File: src/rtl/pcileech_tx_arbiter.sv
// pcileech_tx_arbiter: round-robin scheduler sharing the FT601 TX FIFO write
// port between four packet sources. Each packet goes out as a header word
// (source ID + length) followed by its data words. A source that stalls for
// too long has the rest of its packet padded and flagged.
module pcileech_tx_arbiter #(
    parameter int          TIMEOUT_CYC = 1024,
    parameter logic [31:0] PAD_WORD    = 32'hFFFFFFFF
) (
    input  logic         clk,
    input  logic         rst,
    input  logic [3:0]   src_req,
    input  logic [63:0]  src_len,
    input  logic [127:0] src_data,
    input  logic [3:0]   src_valid,
    output logic [3:0]   src_ready,
    output logic [3:0]   src_grant,
    output logic [31:0]  fifo_tx_data,
    output logic         fifo_tx_wr,
    input  logic         fifo_tx_full,
    output logic         stat_timeout,
    output logic [1:0]   stat_timeout_src
);

    localparam int TW = $clog2(TIMEOUT_CYC + 1);

    typedef enum logic [2:0] {
        S_IDLE,
        S_HDR,
        S_DATA,
        S_PAD,
        S_DONE
    } state_t;

    state_t         state_reg, state_next;
    logic [1:0]     ptr_reg;
    logic [1:0]     gsrc_reg;
    logic [15:0]    wcnt_reg;
    logic [TW-1:0]  tcnt_reg;

    logic           req_any;
    logic [1:0]     req_sel;
    logic [15:0]    sel_len;
    logic [31:0]    gnt_data;
    logic           gnt_valid;
    logic           do_hdr, do_data, do_pad, do_timeout;

    // Pick the first requester at or after the pointer (mod 4); the
    // descending scan lets the smallest offset win.
    always_comb begin
        req_any = 1'b0;
        req_sel = ptr_reg;
        for (int k = 3; k >= 0; k--) begin
            if (src_req[ptr_reg + 2'(k)]) begin
                req_any = 1'b1;
                req_sel = ptr_reg + 2'(k);
            end
        end
    end

    assign sel_len   = src_len[{req_sel, 4'd0} +: 16];
    assign gnt_data  = src_data[{gsrc_reg, 5'd0} +: 32];
    assign gnt_valid = src_valid[gsrc_reg];

    // Next-state and per-cycle write decisions; src_ready is only ever
    // raised for the granted source while in DATA.
    always_comb begin
        state_next = state_reg;
        src_ready  = 4'b0000;
        do_hdr     = 1'b0;
        do_data    = 1'b0;
        do_pad     = 1'b0;
        do_timeout = 1'b0;
        case (state_reg)
            S_IDLE: begin
                if (req_any) state_next = S_HDR;
            end
            S_HDR: begin
                if (!fifo_tx_full) begin
                    do_hdr     = 1'b1;
                    state_next = (wcnt_reg == 16'd0) ? S_DONE : S_DATA;
                end
            end
            S_DATA: begin
                src_ready[gsrc_reg] = !fifo_tx_full;
                if (gnt_valid && !fifo_tx_full) begin
                    do_data = 1'b1;
                    if (wcnt_reg <= 16'd1) state_next = S_DONE;
                end else if (tcnt_reg == TW'(TIMEOUT_CYC - 1)) begin
                    // This idle cycle is the TIMEOUT_CYC-th in a row.
                    do_timeout = 1'b1;
                    state_next = S_PAD;
                end
            end
            S_PAD: begin
                if (wcnt_reg == 16'd0) begin
                    state_next = S_DONE;
                end else if (!fifo_tx_full) begin
                    do_pad = 1'b1;
                    if (wcnt_reg == 16'd1) state_next = S_DONE;
                end
            end
            S_DONE: begin
                state_next = S_IDLE;
            end
            default: begin
                state_next = S_IDLE;
            end
        endcase
    end

    // State register.
    always_ff @(posedge clk or posedge rst) begin
        if (rst) state_reg <= S_IDLE;
        else     state_reg <= state_next;
    end

    // Grant bookkeeping, counters, FIFO write port and timeout status.
    always_ff @(posedge clk or posedge rst) begin
        if (rst) begin
            ptr_reg          <= 2'd0;
            gsrc_reg         <= 2'd0;
            wcnt_reg         <= 16'd0;
            tcnt_reg         <= '0;
            src_grant        <= 4'b0000;
            fifo_tx_data     <= 32'd0;
            fifo_tx_wr       <= 1'b0;
            stat_timeout     <= 1'b0;
            stat_timeout_src <= 2'd0;
        end else begin
            fifo_tx_wr   <= do_hdr | do_data | do_pad;
            stat_timeout <= do_timeout;

            if (state_reg == S_IDLE && req_any) begin
                gsrc_reg  <= req_sel;
                wcnt_reg  <= sel_len;
                src_grant <= 4'b0001 << req_sel;
            end

            // Grant covers HDR through the final DATA/PAD word only.
            if (state_reg != S_DONE && state_next == S_DONE) src_grant <= 4'b0000;

            if (state_reg == S_DONE) ptr_reg <= gsrc_reg + 2'd1;

            if (do_hdr) fifo_tx_data <= {4'hE, gsrc_reg, 10'd0, wcnt_reg};
            else if (do_data) fifo_tx_data <= gnt_data;
            else if (do_pad) fifo_tx_data <= PAD_WORD;

            if ((do_data || do_pad) && wcnt_reg != 16'd0) wcnt_reg <= wcnt_reg - 16'd1;

            // Any non-accepting DATA cycle counts, FIFO-full stalls included.
            if (do_hdr || do_data) tcnt_reg <= '0;
            else if (state_reg == S_DATA && tcnt_reg != TW'(TIMEOUT_CYC)) tcnt_reg <= tcnt_reg + 1'b1;

            if (do_timeout) stat_timeout_src <= gsrc_reg;
        end
    end

endmodule

File: config.mk
export PLATFORM = ihp-sg13g2
export DESIGN_NAME = pcileech_tx_arbiter
export DESIGN_NICKNAME = d
export VERILOG_FILES = /design/src/rtl/pcileech_tx_arbiter.sv
export SDC_FILE = /design/constraint.sdc
export NUM_CORES = 1
export LEC_CHECK = 0
export ABC_CLOCK_PERIOD_IN_PS = 1400
export BUFFER_PORTS_ARGS = -buffer_cell sg13g2_buf_4
export CAP_MARGIN = 20
export CELL_PAD_IN_SITES_DETAIL_PLACEMENT = 0
export CELL_PAD_IN_SITES_GLOBAL_PLACEMENT = 1
export CORE_ASPECT_RATIO = 0.9
export CORE_UTILIZATION = 35
export DETAILED_ROUTE_END_ITERATION = 10
export PLACE_DENSITY_LB_ADDON = 0.1
export SYNTH_ARGS = -nofsm -noshare
export SYNTH_HDL_FRONTEND = slang
export SYNTH_SLANG_ARGS = --single-unit
File: constraint.sdc
create_clock -name clk -period 1.4 [get_ports clk]
set_clock_uncertainty 0.05 [all_clocks]
set_input_delay 0 -clock clk [delete_from_list [all_inputs] [get_ports clk]]
set_output_delay 0 -clock clk [all_outputs]
set_load 0.1 [all_outputs]
Yosys cells after proc, flatten, opt, wreduce, memory -nomap -nowiden
Cells that the tools add are included.
Storage, ports and cells
  register bits: 74
  word-level logic and storage cells: 103
  input port bits: 203
Cells by class
  bitwise gates (word level): 3
  reductions and logical operators: 16
  eq/ne operators: 9
  muxes and demuxes: 49
  shift operators: 3
  add/sub/neg operators: 6
  order comparisons: 7
Operators with widths (count)
  $shiftx A128 B8 Y32: 1
  $mux W32: 3
  $shiftx A64 B7 Y16: 1
  $mux W16: 2
  $mux W3: 9
  $mux W11: 2
  $mux W1: 19
  $eq A16 B1 Y1 const B: 1
  $le A16 B1 Y1 const B: 1
  $logic_not A16 Y1: 1
  $reduce_bool A16 Y1: 1
  $sub A16 B1 Y16 const B: 1
  $lt A2 B3 Y1 const B: 5
  $mux W4: 3
  $pmux W3 S4: 1
  $add A11 B1 Y11 const B: 1
  $eq A11 B10 Y1 const B: 1
  $ne A11 B11 Y1 const B: 1
  $bmux W1 S2: 5
  $mux W2: 4
  $eq A3 B2 Y1 const B: 2
  $eq A3 B3 Y1 const B: 2
  $logic_and A1 B1 Y1: 6
  $reduce_bool A2 Y1: 3
  13 further kinds: 17

Depth between registers and ports, before layout
Gate-level depths: netlist of the first run.
  word-level depth: 12
  gate-level depth with buffers: 9

Worst setup path before layout of the first run
No wires, ideal clock.
  path kind: register to output
  from: register gsrc_reg[0]
  to: output src_ready[0]
  arrival: 1.859 ns
  path buffers: 3
  data required time: 1.350 ns
  cell stages (with the launch flop): 5
  path slack: -0.509 ns
  path through: dfrbpq_1 -> buf_8 -> buf_2 -> buf_1 -> nor4_1
Between the ends
  cells in the longest elaborated chain, start to end: 6
  elaborated cells on any way between the ends: 7
  classes of those cells: order compare: 2; mux: 3; bitwise: 1; reduce/logical: 1
Ends and longest elaborated chain
  start: declaration: line 36  | logic [1:0] gsrc_reg;
  start signal: assignment: line 134  | gsrc_reg <= req_sel;
  $lt A2 B3 Y1 (not written as such) / $ge A2 B1 Y1 (equally long branches): line 84  | src_ready[gsrc_reg] = !fifo_tx_full;
  $logic_and A1 B1 Y1 (not written as such): line 84
  $mux W1 (not written as such): line 84
  $demux W1 S2 (*): line 84
  $and A4 B4 Y4 (no line) (*)
  $mux W4 (*): line 73  | case (state_reg)
  end: declaration: line 15  | output logic [3:0] src_ready,
Every way passes the cells marked *; elsewhere a longest branch is shown, timed or not.

Worst setup path in the final report of the first run
  from: register wcnt_reg[15]
  to: register fifo_tx_data[7]
Between the ends
  cells in the longest elaborated chain, start to end: 4
Ends and longest elaborated chain
  start: declaration: line 37  | logic [15:0] wcnt_reg;
  start signal: assignment: line 135  | wcnt_reg <= sel_len;
  start signal: assignment: line 148  | if ((do_data || do_pad) && wcnt_reg != 16'd0) wcnt_reg <= wcnt_reg - 16'd1;
  $logic_not A16 Y1: line 95  | if (wcnt_reg == 16'd0) begin
  $mux W1: line 95
  $mux W1: line 73
  $reduce_bool A3 Y1 (no line)
  end signal: assignment: line 144  | if (do_hdr) fifo_tx_data <= {4'hE, gsrc_reg, 10'd0, wcnt_reg};
  end signal: assignment: line 145  | else if (do_data) fifo_tx_data <= gnt_data;
  end: declaration: line 17  | output logic [31:0] fifo_tx_data,
No other way between the ends.
A chain may end at the register's enable or synchronous reset.

==> flow_summary.toml, run 1 <==
[global_route]
grt_pass1_wl_mm = 43.9
antenna_found_initial = 0
overflow = 0
grt_max_degree = 17
grt_pass1_vias = 5762
grt_util_all_layers_pct = 10.0

[floorplanning]
nWellTaps = 0
initial_utilization_pct = 35.9
dieArea_um2 = 39400
core-area_um2 = 26000
rows = 40
die_y_um = 190
fp.dieW_um = 207
ios = 247

[clock_network]
cts_root_buf = "buf_8"
clk_latency_ns = 0.29
cts_tree = "done"
path_clk_slew_ns = 0.03
htree_levels = 4
clock_sinks = 74
clk_path_buf_depth = 2
numCtsBuffers = 17

[sta]
setup_viol = 2
rsz0062_at_grt = "true"
layout_min_cycle_time_ns = 1.42
report.final.slew_viol_count = 0
hold_viol = 0
tightestPinTransition_ns = 0.272
fmax_ghz = 0.706
slew_headroom_pct = 89.1
fin_ws_ns = -0.0168
drv_fanout = 1
finalCritPeriodShare_pct = 101

[final_layout]
area_growth_pct = 59.4
fin_util_pct = 57.3
largest_register_ffs = 32
drive_above_1_share_pct = 38.3
diodes = 0
layoutNonFillerInstCount = 899
fin_nets = 1098
mostFrequentLayoutCells = "buf_4 (255), dfrbpq_1 (73), buf_1 (69), inv_1 (53), dlygate4sd3_1 (48)"
layout_commonest_cell = "buf_4"

[synth]
synth.top_cell.area_share_pct = 38.8
syn_inst = 529
ys.flop_type = "dfrbpq_1"
syn_avg_cell_area_um2 = 17.7
synth.distinct_cells = 38
ys_warn_count = 1
synth-seq-cells = 74
synthTopCellsByArea = "dfrbpq_1 (39%), mux4_1 (16%), nor2_1 (3.4%), o21ai_1 (3.4%), nand2_1 (3.3%)"
yosysSeqAreaShare_pct = 38.8
synth_area_um2 = 9340
yosysTopAreaCell = "dfrbpq_1"
syn_nets = 732

[worst_setup_path]
cp_slowest_cell = "nor4_2"
rr_worst_depth = 9
path_cells = "nor4_2 -> buf_2 -> nand2_1 -> nor2_2 -> nand2_1 -> a22oi_1 -> buf_4 -> buf_1 -> a221oi_1"
cpLargestDelayFamily = "simple AND/OR/NAND/NOR gates"
cp-startpoint = "wcnt_reg[15]"
r2r_setup_slack_ns = -0.02
critPathCaptureType = "flip-flop"
path_class = "flip-flop to flip-flop"
crit_fanout = 6
worstReg2RegStart = "wcnt_reg[15]"
critical_path.max_stage_delay_ns = 0.20
regToRegEndpoint = "fifo_tx_data[7]"
worstPathRequired_ns = 1.50
path_common_cell = "nand2_1"
path_buf_inv = 3
cp-start-kind = "flip-flop"
critPathArrivalTime_ns = 1.52

[power]
p_sw_mw = 4.56
p_leak_nw = 831
p_clk_share_pct = 19.5
p_int_mw = 8.00
seq_power_share_pct = 33.9
irDropWorstVdd_uv = 18200
powerDensity_nw_per_um2 = 844
pwr-share-comb_pct = 46.6
switching_share_pct = 36.3

[run_status]
violations = "fanout limit, setup timing"
status = "complete, but fails checks"

[detailed_routing]
postRouteAntennaNets = 0
wl_per_cell_um = 32.8
routed_via_density = 5.87
wl_metal4_um = 686
drc = 0
wl_metal3_mm = 12.7
wl_metal2_mm = 16.0
via_count = 5280
drtIter0Drc = 281
finalWirelength_mm = 29.5
firstDrtPassIters = 4

[place]
gp_congestion = 0.641
hpwl_mm = 24.3
dp.cells = 818
io_buffers = 246

[min_path]
whs_path_depth = 4
min_path_type = "input pin to flip-flop"
min-delay-start = "src_data[127]"
min_to = "fifo_tx_data[31]"

[flow_run]
drv_cap = 0
[tightest hold or removal path: cells and delay by family]
kind,cells,cell delay (ns)
mux,1,0.16
compound gates,1,0.03
buf+inv,1,0.06
simple gates,1,0.04
[power by group through the flow]
stage / combinational (mW) / clock, mW / sequential (mW)
after floorplan: 2.63 / 0 / 5.71
after global placement: 5.66 / 0 / 4.27
after detailed placement: 5.69 / 0 / 4.27
after CTS: 5.79 / 2.48 / 4.26
after global routing: 6.22 / 2.57 / 4.33
final: 5.85 / 2.45 / 4.26
[layer usage]
layer,global-route usage [%],up-vias,share of wire [%]
Metal1,-,2728,-
Metal2,24.7,2453,54
Metal3,15.8,99,43
Metal4,0.278,0,2.3
Metal5,0,-,0
[synth_stat cells (9+ instances only)]
cell type and count:
dfrbpq_1 74, a22oi_1 21, xnor2_1 10, mux4_1 38, o21ai_1 35, a21oi_2 20
a221oi_1 15, nor2_1 44, buf_2 9, mux2_1 17, a21oi_1 27, nor3_1 14
nand3_1 11, buf_1 20, inv_1 48, or2_1 10, nand2b_1 11, nand2_1 43
[worst max path at each step]
stage | end | slack [ns] | cells past startpoint
finish | fifo_tx_data[7] | -0.02 | 9
global route | fifo_tx_data[7] | -0.13 | 8
CTS | wcnt_reg[15] | 0.001 | 7
detailed placement | wcnt_reg[15] | -0.08 | 8
global placement | wcnt_reg[15] | -0.06 | 8
floorplan | src_ready[1] | 0.02 | 5
[metrics by stage]
stage / power, mW / area, um^2 / setup TNS, ns / hold slack [ns] / setup WS, ns
after global routing: 13.1 / 14900 / -3.99 / 0.000175 / -0.129
after CTS: 12.5 / 14700 / 0 / 0.00117 / 0.00132
after detailed placement: 9.96 / 13100 / -1.30 / 0.168 / -0.0781
after floorplan: 8.34 / 9350 / 0 / 0.0879 / 0.0188
after global placement: 9.93 / 13100 / -0.243 / 0.178 / -0.0584
final: 12.6 / 14900 / -0.0271 / 0.0132 / -0.0168
[area by class of cell]
class / count / area, um^2
fill: 1420 / 11100
clock inverter: 6 / 32.7
timing repair buffer: 392 / 5270
multi-input combinational: 362 / 4940
clock buffer: 17 / 749
sequential: 74 / 3630
inverter: 48 / 263
[cell families (layout without fill, tap and decap cells)]
kind of cell,count (synthesis),in the layout,synth area share [%]
AOI/OAI and AO/OA,119,119,14.0
xor gates and xnor gates,16,16,2.49
DFF,74,74,38.8
buffers and inverters,93,463,9.19
and+or+nand+nor,172,172,16.6
muxes,55,55,18.8
[repair_timing]
item | 4_1_cts | 5_1_grt
setup endpoints to repair | 42 | 53
hold buffers | 48 | 0
endpoints found under the hold margin | 22 | 0
setup buffers | 2 | 8
pin swaps | 1 | 16
resized for setup | 3 | 18
Note: power is estimated with default switching activity, not from simulation.
==> inputs of run 2 (changes only) <==
Settings changed: ABC_AREA from default to 1, CORE_UTILIZATION 35 to 33.
==> flow_summary.toml, run 2 <==
[run_status]
status = "complete, but fails checks"
violations = "fanout limit, setup timing"

[floorplanning]
nWellTaps = 0
dieArea_um2 = 40300
die_y_um = 192
rows = 41
core-area_um2 = 27000
fp.dieW_um = 210
initial_utilization_pct = 33.6
ios = 247

[global_route]
grt_max_degree = 17
overflow = 0
grt_pass1_vias = 7127
grt_pass1_wl_mm = 52.0
grt_util_all_layers_pct = 11.5
antenna_found_initial = 0

[power]
irDropWorstVdd_uv = 31700
power_mw = 14.7
p_leak_nw = 798
pwr-share-comb_pct = 52.9
powerDensity_nw_per_um2 = 855
seq_power_share_pct = 29.7
switching_share_pct = 38.8
p_clk_share_pct = 17.4
p_sw_mw = 5.71
p_int_mw = 9.00

[sta]
fin_ws_ns = -0.148
hold_viol = 0
tightestPinTransition_ns = 0.272
slew_headroom_pct = 89.2
finalCritPeriodShare_pct = 111
fin_tns_setup_ns = -1.84
fmax_ghz = 0.646
report.final.slew_viol_count = 0
layout_min_cycle_time_ns = 1.55
setup_viol = 20
whs_ns = 0.00473
rsz0062_at_grt = "true"
drv_fanout = 1

[detailed_routing]
wl_per_cell_um = 28.7
wl_metal2_mm = 19.0
finalWirelength_mm = 35.2
wl_metal4_mm = 1.85
wl_metal3_mm = 14.3
routed_via_density = 5.60
via_count = 6858
firstDrtPassIters = 4
postRouteAntennaNets = 0
drc = 0
topRoutingLayerUsed = "Metal4"
drtIter0Drc = 429

[final_layout]
area_growth_pct = 89.7
diodes = 0
regArea_um2 = 3630
mostFrequentLayoutCells = "buf_4 (251), buf_1 (139), dlygate4sd3_1 (109), nand2_1 (87), a22oi_1 (82)"
multi_input_area_um2 = 4850
fin_nets = 1415
largest_register_ffs = 32
layout_commonest_cell = "buf_4"
fill_cells = 1360
drive_above_1_share_pct = 34.5

[clock_network]
clock_sinks = 74
cts_root_buf = "buf_8"
htree_levels = 4
clk_latency_ns = 0.30
cts_tree = "done"
clk_path_buf_depth = 2
path_clk_slew_ns = 0.03
numCtsBuffers = 17

[synth]
ys_warn_count = 1
syn_nets = 895
synth.distinct_cells = 30
synth_most_common_cell = "nand2_1"
syn_avg_cell_area_um2 = 13.1
synthTopCellsByCount = "nand2_1 (127), a22oi_1 (82), dfrbpq_1 (74)"
ys.flop_type = "dfrbpq_1"
synth_area_um2 = 9070
yosysSeqAreaShare_pct = 40.0
yosysTopAreaCell = "dfrbpq_1"
syn_inst = 692
synthTopCellsByArea = "dfrbpq_1 (40%), nand2_1 (10%), a22oi_1 (9.8%), a21oi_1 (4.4%), inv_1 (4.4%)"
synth-seq-cells = 74
synth.top_cell.area_share_pct = 40.0

[worst_setup_path]
crit_path_end = "wcnt_reg[4]"
critPathCaptureType = "flip-flop"
cp-start-kind = "flip-flop"
path_class = "flip-flop to flip-flop"
worstReg2RegStart = "ptr_reg[0]"
r2r_setup_slack_ns = -0.15
worstPathRequired_ns = 1.53
critPathArrivalTime_ns = 1.67
cp-startpoint = "ptr_reg[0]"
regToRegEndpoint = "wcnt_reg[4]"
crit_fanout = 6
rr_worst_depth = 13

[place]
hpwl_mm = 26.3
gp_congestion = 0.615
io_buffers = 246

[min_path]
min_path_type = "input pin to flip-flop"
min-delay-start = "src_len[27]"

[flow_run]
drv_cap = 0
## run 2: worst min path at each step
stage	slack, ns	end	depth (start not counted)
after floorplan	0.08	state_reg[0]	2
after global placement	0.18	state_reg[0]	3
after detailed placement	0.18	state_reg[0]	3
after CTS	0.001	fifo_tx_data[2]	5
after global routing	0.01	wcnt_reg[11]	6
final	0.005	wcnt_reg[11]	6
## run 2: cell type report
class,instances,area share (%)
clock buffers,26,4.74
flip-flops and latches,74,21.1
repair buffers,542,42.9
inverters,80,2.85
multi-input cells,497,28.2
clock inverters,6,0.190
## run 2: power by group through the flow
stage          registers [mW]  clock network [mW]  logic, mW
2_1_floorplan            6.00                   0       2.69
5_1_grt                  4.43                2.68       8.33
3_5_place_dp             4.38                   0       6.61
4_1_cts                  4.37                2.60       7.04
3_3_place_gp             4.37                   0       6.60
6_report                 4.36                2.56       7.79
## run 2: per-stage QoR
step	worst slack, ns	utilization (%)	instances	cell area [um^2]
floorplan	-0.0119	-	692	9110
global placement	-0.159	49.9	1050	13500
detailed placement	-0.211	49.9	1050	13500
CTS	-0.0810	61.2	1208	16500
global route	-0.275	63.7	1225	17200
finish	-0.148	63.7	1225	17200
## run 2: worst max-delay path, stage by stage, from the launching register on
cell and delay [ns]:
dfrbpq_2 0.21, buf_8 0.09, xor2_1 0.12, buf_1 0.09
o21ai_1 0.14, a21oi_2 0.15, buf_2 0.13, nor2_2 0.09
buf_8 0.10, nand2_1 0.05, nor2b_2 0.09, nand2_2 0.03
nand2_2 0.05, nand2_2 0.03
## run 2: logic make-up after synthesis
| kind of cell | share of synthesized area [%] |
|---|---|
| flops | 40.0 |
| compound gates | 20.2 |
| simple gates | 28.8 |
| xor+xnor | 1.44 |
| buf+inv | 9.57 |
## run 2: timing repair
action / 4_1_cts / 5_1_grt
endpoints found under the setup margin: 54 / 64
endpoints found under the hold margin: 37 / 1
setup buffers: 18 / 22
hold buffers: 108 / 1
resized for setup: 63 / 66
pin swaps: 28 / 21
## run 2: metal layers
layer	vias up	track usage, %
Metal5	-	0
Metal4	0	0.944
Metal3	223	16.7
Metal2	3147	30.0
Metal1	3488	-
==> inputs of run 3 (changes only) <==
Settings changed: PLACE_DENSITY_LB_ADDON 0.1 to 0.08.
==> flow_summary.toml, run 3 (synthesized netlist as in run 2, its figures left out) <==
[run_status]
status = "complete, but fails checks"
violations = "fanout limit, setup timing"

[place]
dp.cells = 1047
gp_congestion = 0.613
hpwl_mm = 26.0
io_buffers = 246
pre_cts_ws_ns = -0.231

[sta]
fin_ws_ns = -0.129
fin_tns_setup_ns = -1.70
fmax_ghz = 0.654
report.final.slew_viol_count = 0
finalCritPeriodShare_pct = 109
tightestPinTransition_ns = 0.248
rsz0062_at_grt = "true"
drv_fanout = 1
setup_viol = 19
layout_min_cycle_time_ns = 1.53
hold_viol = 0
slew_headroom_pct = 90.1

[clock_network]
clk_latency_ns = 0.30
numCtsBuffers = 17
htree_levels = 4
clock_sinks = 74
path_clk_slew_ns = 0.03
cts_root_buf = "buf_8"
clk_path_buf_depth = 2
cts_tree = "done"

[detailed_routing]
wl_metal3_mm = 14.0
wl_metal4_mm = 1.18
finalWirelength_mm = 33.6
postRouteAntennaNets = 0
via_count = 6677
routed_via_density = 5.52
wl_per_cell_um = 27.8
drtIter0Drc = 399
drc = 0
firstDrtPassIters = 4
wl_metal2_mm = 18.5

[power]
power_mw = 14.2
irDropWorstVdd_uv = 9130
powerDensity_nw_per_um2 = 848
p_leak_nw = 812

[floorplanning]
nWellTaps = 0
core-area_um2 = 27000
initial_utilization_pct = 33.6
die_y_um = 192
fp.dieW_um = 210
ios = 247
rows = 41
dieArea_um2 = 40300

[min_path]
min_path_type = "input pin to flip-flop"

[final_layout]
largest_register_ffs = 32
mostFrequentLayoutCells = "buf_4 (258), buf_1 (128), nand2_1 (103), dlygate4sd3_1 (103), a22oi_1 (82)"
fin_nets = 1399
layout_commonest_cell = "buf_4"
area_growth_pct = 84.5
drive_above_1_share_pct = 33.3
fin_util_pct = 62.0
layoutNonFillerInstCount = 1209
diodes = 0

[global_route]
antenna_found_initial = 0
grt_pass1_wl_mm = 50.6
grt_max_degree = 17
overflow = 0
grt_util_all_layers_pct = 11.1
grt_pass1_vias = 6990

[flow_run]
drv_cap = 0

[worst_setup_path]
crit_fanout = 8
path_common_cell = "nand2_2"
critPathArrivalTime_ns = 1.66
cp_slowest_cell = "dfrbpq_2"
path_class = "flip-flop to flip-flop"
worstPathRequired_ns = 1.53
cp-start-kind = "flip-flop"
critical_path.max_stage_delay_ns = 0.22
path_cells = "buf_1 -> nand2_2 -> inv_2 -> nor2_2 -> and2_1 -> nor2_2 -> nand2_2 -> nand2_2 -> nand2_2 -> nor2_2 -> buf_4 -> a21oi_1 -> nand2_1 -> nand2_1 -> nand2_1"
critPathCaptureType = "flip-flop"
==> run 3: cell count changes in the layout (fill, tap and decap cells not counted), moves of 3 or more <==
cell / change
nand2_1: +16
nand2_2: -16
buf_1: -11
buf_4: +7
dlygate4sd3_1: -6
buf_16: -5
buf_8: -5
buf_2: +4
a21oi_1: +3
a21oi_2: -3
==> run 3: where the power goes <==
part	switching [mW]	internal (mW)
Combinational	4.46	2.81
Clock	0.753	1.79
Sequential	0.346	4.03
==> run 3: cell type report <==
cell class,count,area [um^2]
clock buffers,26,815
multi-input cells,497,4770
inverters,80,492
flip-flops and latches,74,3630
fillers,1414,10300
clock inverters,6,32.7
repair buffers,526,7000
==> run 3: path summary, 6_finish.rpt <==
check | start | to | slack, ns | depth (start not counted)
min in group asynchronous | rst | state_reg[2] | 0.37 | 3
max reg2reg | ptr_reg[0] | wcnt_reg[6] | -0.13 | 15
max | ptr_reg[0] | wcnt_reg[6] | -0.13 | 15
max in group asynchronous | rst | tcnt_reg[0] | 0.47 | 5
min reg2reg | fifo_tx_data[4] | fifo_tx_data[4] | 0.25 | 2
min | src_data[73] | fifo_tx_data[9] | 0.01 | 5
==> run 3: layer usage <==
| metal | track usage (%) | vias up | part of all wire, % |
|---|---|---|---|
| Metal1 | - | 3456 | - |
| Metal2 | 29.2 | 3049 | 55 |
| Metal3 | 16.3 | 169 | 41 |
| Metal4 | 0.562 | 3 | 3.5 |
| Metal5 | 0 | - | 0.018 |
==> run 3: timing repair <==
action,CTS,global route
endpoints found under the setup margin,47,62
pin swaps,22,16
hold buffers,103,0
gates resized for setup,53,53
setup buffers,18,13
endpoints found under the hold margin,38,0
gates cloned,0,0
==> run 3: through the flow <==
stage | area (um^2) | hold WS [ns]
floorplan | 9110 | 0.0820
global placement | 13500 | 0.177
detailed placement | 13500 | 0.177
CTS | 16400 | 0.000947
global route | 16700 | 0.00675
finish | 16700 | 0.00978
==> run 3: critical path, delay by kind of cell, from the launching register on <==
kind,cells,cell delay [ns]
simple gates,11,0.80
flops,1,0.22
compound gates,1,0.07
buf+inv,3,0.27
